$ cat config.mk
export PLATFORM = asap7
export DESIGN_NAME = fir_acc_engine
export DESIGN_NICKNAME = d
export VERILOG_FILES = /design/src/rtl/fir_acc_engine.sv
export SDC_FILE = /design/constraint.sdc
export NUM_CORES = 1
export LEC_CHECK = 0
export ABC_CLOCK_PERIOD_IN_PS = 1150
export BUFFER_PORTS_ARGS = -buffer_cell BUFx2_ASAP7_75t_R
export CAP_MARGIN = 20
export CORE_ASPECT_RATIO = 0.75
export CORE_MARGIN = 1
export CORE_UTILIZATION = 25
export CORNER = TC
export CTS_CLUSTER_DIAMETER = 40
export DETAILED_ROUTE_END_ITERATION = 12
export GPL_ROUTABILITY_DRIVEN = 0
export MAX_ROUTING_LAYER = M5
export SYNTH_ARGS = -nofsm -noshare
export SYNTH_HDL_FRONTEND = slang
export SYNTH_SLANG_ARGS = --single-unit
$ cat constraint.sdc
# times in ps, capacitances in fF
create_clock -name clk -period 1150 [get_ports clk]
set_input_delay 57.5 -clock clk [delete_from_list [all_inputs] [get_ports clk]]
set_output_delay 57.5 -clock clk [all_outputs]
set_load 2 [all_outputs]
$ cat src/rtl/fir_acc_engine.sv
// rtl/fir_acc_engine.sv - TAPS-tap signed FIR endpoint between the to-FIR and from-FIR FIFOs
//
// Each job starts with TAPS coefficient words, then a stream of sample words. Every
// sample produces one saturated 32-bit result pushed to the from-FIR FIFO.
//
// Ports:
//   clk               rising-edge clock
//   reset             synchronous active-low reset
//   fir_enable        job active level from the router
//   to_fir_empty      to-FIR FIFO empty flag
//   acc_fir_data_out  to-FIR FIFO read data, valid the cycle after acc_fir_get
//   acc_fir_get       pop pulse to the to-FIR FIFO
//   from_fir_full     from-FIR FIFO full flag
//   acc_fir_put       push pulse to the from-FIR FIFO
//   acc_fir_data_in   result word, held until the next result is computed
//   busy              high whenever the engine is not idle
module fir_acc_engine #(
    parameter int TAPS     = 4,
    parameter int SAMPLE_W = 16
) (
    input  logic        clk,
    input  logic        reset,
    input  logic        fir_enable,
    input  logic        to_fir_empty,
    input  logic [31:0] acc_fir_data_out,
    output logic        acc_fir_get,
    input  logic        from_fir_full,
    output logic        acc_fir_put,
    output logic [31:0] acc_fir_data_in,
    output logic        busy
);

    localparam int KW    = (TAPS > 1) ? $clog2(TAPS) : 1;
    localparam int PW    = 2 * SAMPLE_W;
    localparam int ACC_W = PW + KW;
    // Saturation compares need at least 33 signed bits to represent both 32-bit bounds.
    localparam int EXT_W = (ACC_W > 33) ? ACC_W : 33;

    localparam logic [KW-1:0]           LAST    = KW'(TAPS - 1);
    localparam logic signed [EXT_W-1:0] SAT_MAX = {{(EXT_W - 32){1'b0}}, 32'h7FFF_FFFF};
    localparam logic signed [EXT_W-1:0] SAT_MIN = {{(EXT_W - 32){1'b1}}, 32'h8000_0000};

    typedef enum logic [2:0] {
        IDLE,
        C_REQ,
        C_CAP,
        S_REQ,
        S_CAP,
        MAC,
        PUSH
    } state_t;

    state_t state;
    state_t next_state;

    // idx addresses the coefficient being loaded during C_* and the tap being summed in MAC.
    logic [KW-1:0]                idx;
    logic signed [SAMPLE_W-1:0]   coef [TAPS];
    logic signed [SAMPLE_W-1:0]   x    [TAPS];
    logic signed [ACC_W-1:0]      acc;

    logic signed [PW-1:0]         prod;
    logic signed [ACC_W-1:0]      acc_sum;
    logic signed [EXT_W-1:0]      sum_ext;
    logic [31:0]                  sat_val;
    logic [SAMPLE_W-1:0]          word_lo;

    assign word_lo = acc_fir_data_out[SAMPLE_W-1:0];

    always_comb begin
        prod    = PW'(coef[idx]) * PW'(x[idx]);
        acc_sum = acc + ACC_W'(prod);
        sum_ext = EXT_W'(acc_sum);
        if (sum_ext > SAT_MAX) begin
            sat_val = 32'h7FFF_FFFF;
        end else if (sum_ext < SAT_MIN) begin
            sat_val = 32'h8000_0000;
        end else begin
            sat_val = sum_ext[31:0];
        end
    end

    always_ff @(posedge clk) begin
        if (!reset) begin
            state <= IDLE;
        end else begin
            state <= next_state;
        end
    end

    always_comb begin
        next_state = state;
        unique case (state)
            IDLE: begin
                if (fir_enable) next_state = C_REQ;
            end
            C_REQ: begin
                if (!fir_enable)        next_state = IDLE;
                else if (!to_fir_empty) next_state = C_CAP;
            end
            C_CAP: begin
                if (!fir_enable)        next_state = IDLE;
                else if (idx == LAST)   next_state = S_REQ;
                else                    next_state = C_REQ;
            end
            S_REQ: begin
                if (!fir_enable)        next_state = IDLE;
                else if (!to_fir_empty) next_state = S_CAP;
            end
            S_CAP: begin
                next_state = MAC;
            end
            MAC: begin
                if (idx == LAST) next_state = PUSH;
            end
            PUSH: begin
                if (!from_fir_full) next_state = S_REQ;
            end
            default: begin
                next_state = IDLE;
            end
        endcase
    end

    // Pulses are gated by reset so an abandoned job never issues a partial get or put.
    always_comb begin
        acc_fir_get = 1'b0;
        acc_fir_put = 1'b0;
        if (reset) begin
            acc_fir_get = (state == C_REQ || state == S_REQ) && fir_enable && !to_fir_empty;
            acc_fir_put = (state == PUSH) && !from_fir_full;
        end
    end

    assign busy = (state != IDLE);

    always_ff @(posedge clk) begin
        if (!reset) begin
            idx             <= '0;
            acc             <= '0;
            acc_fir_data_in <= '0;
            for (int i = 0; i < TAPS; i++) begin
                coef[i] <= '0;
                x[i]    <= '0;
            end
        end else begin
            unique case (state)
                IDLE: begin
                    if (fir_enable) begin
                        idx <= '0;
                        for (int i = 0; i < TAPS; i++) begin
                            x[i] <= '0;
                        end
                    end
                end
                C_CAP: begin
                    if (fir_enable) begin
                        coef[idx] <= word_lo;
                        idx       <= idx + KW'(1);
                    end
                end
                S_CAP: begin
                    x[0] <= word_lo;
                    for (int i = 1; i < TAPS; i++) begin
                        x[i] <= x[i-1];
                    end
                    acc <= '0;
                    idx <= '0;
                end
                MAC: begin
                    acc <= acc_sum;
                    idx <= idx + KW'(1);
                    if (idx == LAST) begin
                        acc_fir_data_in <= sat_val;
                    end
                end
                default: begin
                end
            endcase
        end
    end

endmodule

==> run_results.csv, run 1 <==
group,metric,value,unit
run_status,outcome,"complete, no violations",
placement,dp_slack,-47.6,ps
power,power_density,2050,mW/mm²
timing,slew_violations,0,
worst_setup_path,crit_type,"register to register",
worst_setup_path,slowest_stage,"DFFHQNx3",
synth,syn_nets,2888,
detailed_routing,wl_per_cell,2.35,µm
worst_hold_path,holdPathEnd,"coef[2][12]",
cts,cts.sinks,201,
detailed_routing,ant_nets,0,
floorplan,ioPinCount,72,
job,cap_violations,0,
worst_setup_path,reg2reg_depth,30,
detailed_routing,avgViaCountPerCell,7.06,
cts,cts_root_buf,"BUFx8",
grt,grt_use_total,7.98,%
layout,synthToLayoutAreaGrowth,6.29,%
worst_setup_path,crit_fanout,40,
grt,grt_pass1_vias,17994,
timing,timing.final.hold_violations,0,
placement,postPlaceCellArea,305,µm²
worst_setup_path,r2r-end,"acc_fir_data_in[18]",
power,ir_drop,1.20,mV
floorplan,rows,109,
timing,fin_crit,1129,ps
grt,grt-ovfl-total,0,
worst_setup_path,slowest_delay,84,ps
synth,synth_cell_types,44,
detailed_routing,drc,0,
detailed_routing,first_iter_violations,576,
grt,grt_pass1_wl,10.4,mm
cts,cts.htree.levels,1,
synth,synthArstFlopShare,0,%
worst_hold_path,hp-start,"acc_fir_data_out[12]",
cts,numCtsBuffers,12,
cts,path_clk_slew,22,ps
detailed_routing,drtPass1Iterations,4,
synth,postSynthAreaPerCell,0.115,µm²
layout,final_layout_size_suffix_gt1_share,33.8,%
synth,synth_warnings,1,
timing,setup_viol_count_final,0,
power,total_leakage_power,347,nW
layout,n_fill_cell,5151,
layout,antennaDiodeCount,0,
detailed_routing,vias,20478,
placement,port-buffer-count,55,
cts,tritoncts,"done",
worst_setup_path,critPathTopFamily,"adder cells",
layout,stdcell_area,314,µm²
worst_setup_path,critPathCaptureType,"register",
detailed_routing,wirelength,6.82,mm
worst_setup_path,critPathArrivalTime,1205,ps
power,total_power,643,µW
grt,grt_start_max_net_pins,70,
synth,synthCells,2570,
worst_setup_path,regToRegSetupSlack,21,ps
timing,fmax,886,MHz
timing,worst_pin_slew,239,ps
floorplan,coreArea,0.00117,mm²
cts,clock_latency,88,ps
floorplan,start_util,25.3,%
timing,hold_ws,14.6,ps
worst_hold_path,holdCritPathClass,"input port to register",
worst_hold_path,whs_path_depth,3,
synth,ys_seq_area_share,19.8,%
worst_setup_path,cp.required,1226,ps
synth,yosys_most_used_dff,"DFFHQNx1",
synth,synth_area,296,µm²
floorplan,die_height,31.8,µm
worst_setup_path,cp_common_cell,"MAJx2",
timing,maxSlewHeadroom,25.2,%
timing,setup_tns,0,ps
layout,fin_nets,2940,
worst_setup_path,path_buf_inv,4,
cts,clockBufferDepth,3,
placement,dp_hpwl,5.41,mm
timing,fin_ws,20.9,ps
timing,period_share,98.2,%
timing,fin_skew,10.5,ps
worst_setup_path,cp-start-kind,"register",
floorplan,die_w,41.7,µm
synth,ys_ff_latch,201,
floorplan,dieArea,0.00133,mm²
cells in the mapped netlist (45+ instances only):
master / number / area (µm²)
XNOR2x2: 94 / 15.1
AO22x1: 50 / 6.56
NAND2x1: 137 / 12.0
FAx1: 281 / 57.4
OA211x2: 51 / 5.95
OR2x2: 45 / 3.94
NOR2x1: 77 / 6.74
AO21x1: 133 / 11.6
INVx1: 614 / 26.9
AND2x2: 224 / 19.6
DFFHQNx1: 201 / 58.6
AND3x1: 127 / 11.1
OAI22x1: 47 / 6.85
XOR2x2: 57 / 9.14
MAJx2: 57 / 7.48
BUFx2: 136 / 9.91
OA21x2: 127 / 13.0
per-stage QoR:
step | util, % | instances
global route | 26.9 | 2901
CTS | 26.7 | 2878
global placement | 26.2 | 2837
floorplan | - | 2570
finish | 26.9 | 2901
detailed placement | 26.2 | 2837
repair_timing:
item	in CTS	in global routing
gates cloned	1	2
hold buffers	16	0
resized for setup	1	16
setup endpoints to repair	33	33
setup buffers	4	21
pin swaps	2	28
hold endpoints to repair	63	0
tightest hold or removal path, cell delays in order:
cell and delay, ps:
BUFx2 16, BUFx2 23, AO21x1 22
worst max path at each step:
stage	startpoint	cells after the start	slack, ps	end
after floorplan	register	34	0.03	acc_fir_data_in[6]
after global placement	register	25	-44	acc_fir_data_in[9]
after detailed placement	register	25	-48	acc_fir_data_in[10]
after CTS	register	30	1	acc_fir_data_in[18]
after global routing	register	30	-1	acc_fir_data_in[9]
final	register	30	21	acc_fir_data_in[18]
final cells by class:
class	count	area [µm²]	area share, %
sequential	201	58.6	18.7
inverter	615	26.9	8.58
clock buffer	17	3.99	1.27
timing repair buffer	180	15.9	5.07
multi-input combinational	1612	200	63.5
clock inverter	3	1.08	0.343
tap	273	7.96	2.53
registers in the layout (all words and copies together) (netlist names), named ones only:
name	count
coef	64
x	64
acc	34
acc_fir_data_in	32
state	3
idx	2
metal layers:
layer | part of all wire (%) | routed length, µm | track usage [%]
M7 | 0 | 0 | -
M6 | 0 | 0 | -
M5 | 1.6 | 112 | 0.698
M4 | 11 | 781 | 1.86
M3 | 42 | 2840 | 10.3
M2 | 45 | 3080 | 17.2
where the power goes:
part / internal, mW / switching, mW / leakage, nW
combinational: 0.0955 / 0.162 / 297
clock: 0.0743 / 0.0796 / 6.68
sequential: 0.221 / 0.0101 / 44.1
total: 0.391 / 0.252 / 347
kinds of logic after synthesis:
group / share of synthesized area [%]
flops: 19.8
buf+inv: 12.9
compound gates: 17.2
fa+ha+maj: 21.9
xor+xnor: 8.19
simple gates: 20.0
cell usage in the layout, fill, tap and decap left out, drive strengths merged, types with 10 or more instances in the layout:
cell type  count
AND2         227
MAJ           57
OAI22         47
FA           281
OR3           25
AOI21         18
NAND2        137
INV          615
BUF          197
AND4          11
XOR2          57
OR4           10
OA21         127
AO22          51
OA211         51
OR2           45
AO21         138
NOR2          77
AND3         127
DFFHQN       201
XNOR2         94
Power figures use the tool's default switching activity.
==> inputs of run 2 (changes only) <==
ABC_CLOCK_PERIOD_IN_PS = 1346   (was 1150)
clock period = 1346 ps   (was 1150 ps; I/O delays follow)
==> run 2 against run 1 <==
Effect of this change:
- via count is 3.0% lower
- cell count fell by 3.0%
- critical path type unchanged
- clock-buffer cell count rose by 1
- largest power group unchanged
- sequential share of layout area is 0.53 points higher
- sequential cell count did not move
- clock skew is 0.25 ps lower
- fmax down 13%
- die area did not move
- combinational power fell by 21%
- hold slack worse by 7.8 ps
==> run_results.csv, run 2 (same netlist as run 1, synthesis figures left out) <==
group,metric,value,unit
detailed_routing,m3WireLength,2.81,mm
worst_setup_path,cp.required,1418,ps
placement,dp_hpwl,5.10,mm
worst_setup_path,crit_fanout,55,
detailed_routing,wirelength,6.60,mm
detailed_routing,first_iter_violations,599,
detailed_routing,drc,0,
cts,cts_setup_buffers,0,
detailed_routing,ant_nets,0,
worst_setup_path,cp_common_cell,"FAx1",
layout,final_layout_size_suffix_gt1_share,31.2,%
detailed_routing,avgViaCountPerCell,7.06,
timing,fin_ws,49.1,ps
floorplan,die_w,41.7,µm
timing,setup_viol_count_final,0,
layout,antennaDiodeCount,0,
worst_setup_path,regToRegSetupSlack,49,ps
run_status,outcome,"complete, no violations",
cts,cts.htree.levels,1,
worst_setup_path,critPathCaptureType,"register",
worst_setup_path,slowest_delay,165,ps
floorplan,start_util,25.3,%
layout,reg_top3,"coef: 64 flops, x: 64 flops, acc: 34 flops",
timing,worst_pin_slew,256,ps
layout,synthToLayoutAreaGrowth,3.38,%
worst_setup_path,r2r-end,"acc_fir_data_in[0]",
cts,cts_root_buf,"BUFx8",
worst_setup_path,slowest_stage,"FAx1",
placement,dp_slack,62.2,ps
grt,grt-ovfl-total,0,
detailed_routing,drtPass1Iterations,4,
power,combPwrFrac,37.5,%
grt,grt_pass1_wl,10.2,mm
cts,numCtsBuffers,13,
grt,grt_use_total,7.81,%
worst_setup_path,endpoint,"acc_fir_data_in[0]",
timing,fmax,771,MHz
grt,grt_pass1_vias,18067,
worst_setup_path,critPathTopFamily,"adder cells",
power,total_leakage_power,329,nW
layout,final_common_cell,"INVx1",
timing,fin_skew,10.3,ps
cts,cts.sinks,201,
layout,stdcell_area,306,µm²
floorplan,die_height,31.8,µm
cts,cts_resized,0,
worst_setup_path,path_buf_inv,3,
worst_setup_path,reg2reg_depth,25,
floorplan,coreArea,0.00117,mm²
worst_setup_path,critPathArrivalTime,1369,ps
floorplan,ioPinCount,72,
cts,clockBufferDepth,3,
power,ir_drop,0.912,mV
floorplan,dieArea,0.00133,mm²
detailed_routing,vias,19866,
cts,tritoncts,"done",
cts,path_clk_slew,18,ps
timing,timing.final.hold_violations,0,
job,cap_violations,0,
floorplan,rows,109,
cts,clock_latency,88,ps
grt,grt_start_max_net_pins,74,
layout,fin_nets,2854,
power,internal_power,329,µW
timing,slew_violations,0,
power,power_density,1770,mW/mm²
placement,port-buffer-count,55,
layout,n_fill_cell,5170,
timing,setup_tns,0,ps
placement,postPlaceCellArea,300,µm²
timing,period_share,96.4,%
power,sequentialPowerShare,36.5,%
power,clkPwrFrac,26.0,%
cts,cts_hold_buffers,0,
layout,layout_common_cells,"INVx1, FAx1, AND2x2, DFFHQNx1, NAND2x1",
timing,fin_crit,1297,ps
detailed_routing,m4_length,636,µm
detailed_routing,m2Wirelength,3.03,mm
worst_setup_path,critical_path_depth,25,
power,p_sw,211,µW
worst_hold_path,holdCritPathClass,"input port to register",
power,total_power,541,µW
detailed_routing,wl_per_cell,2.35,µm
timing,rsz0062_at_grt,"false",
worst_setup_path,crit_type,"register to register",
power,switching_share,39.1,%
timing,hold_ws,6.79,ps
worst_setup_path,cp-start-kind,"register",
timing,maxSlewHeadroom,20.0,%
-- run 2: layout make-up --
type | count | area (µm²) | area share, %
multi-input combinational | 1609 | 199 | 65.1
inverter | 615 | 26.9 | 8.81
clock buffer | 18 | 4.45 | 1.46
clock inverter | 3 | 0.904 | 0.296
timing repair buffer | 96 | 7.79 | 2.55
tap | 273 | 7.96 | 2.61
sequential | 201 | 58.6 | 19.2
-- run 2: worst min path at each step --
stage | start | slack (ps) | endpoint | cells past startpoint
2_1_floorplan | x[2][2] | 51 | x[2][2] | 1
3_3_place_gp | x[0][9] | 52 | x[1][9] | 1
3_5_place_dp | x[0][12] | 52 | x[1][12] | 1
4_1_cts | acc_fir_data_out[6] | 0.8 | x[0][6] | 2
5_1_grt | acc_fir_data_out[10] | 2 | coef[0][10] | 2
6_report | acc_fir_data_out[6] | 7 | x[0][6] | 2
-- run 2: metrics by stage --
| step | cells | util [%] |
|---|---|---|
| 3_3_place_gp | 2794 | 25.7 |
| 6_report | 2815 | 26.2 |
| 2_1_floorplan | 2570 | - |
| 5_1_grt | 2815 | 26.2 |
| 3_5_place_dp | 2794 | 25.7 |
| 4_1_cts | 2815 | 26.2 |
-- run 2: power by group through the flow --
stage          sequential, mW  clock, mW  combinational [mW]
2_1_floorplan           0.200          0               0.183
4_1_cts                 0.198      0.142               0.203
5_1_grt                 0.198      0.148               0.213
6_report                0.198      0.140               0.203
3_3_place_gp            0.204          0               0.202
3_5_place_dp            0.204          0               0.203
-- run 2: per-layer routing --
layer | vias up | GRT usage, % | part of all wire [%]
M1 | 7220 | - | -
M2 | 11541 | 16.7 | 46
M3 | 1034 | 10.5 | 43
M4 | 71 | 1.41 | 9.6
M5 | 0 | 0.752 | 1.8
M6 | 0 | - | 0
M7 | - | - | 0
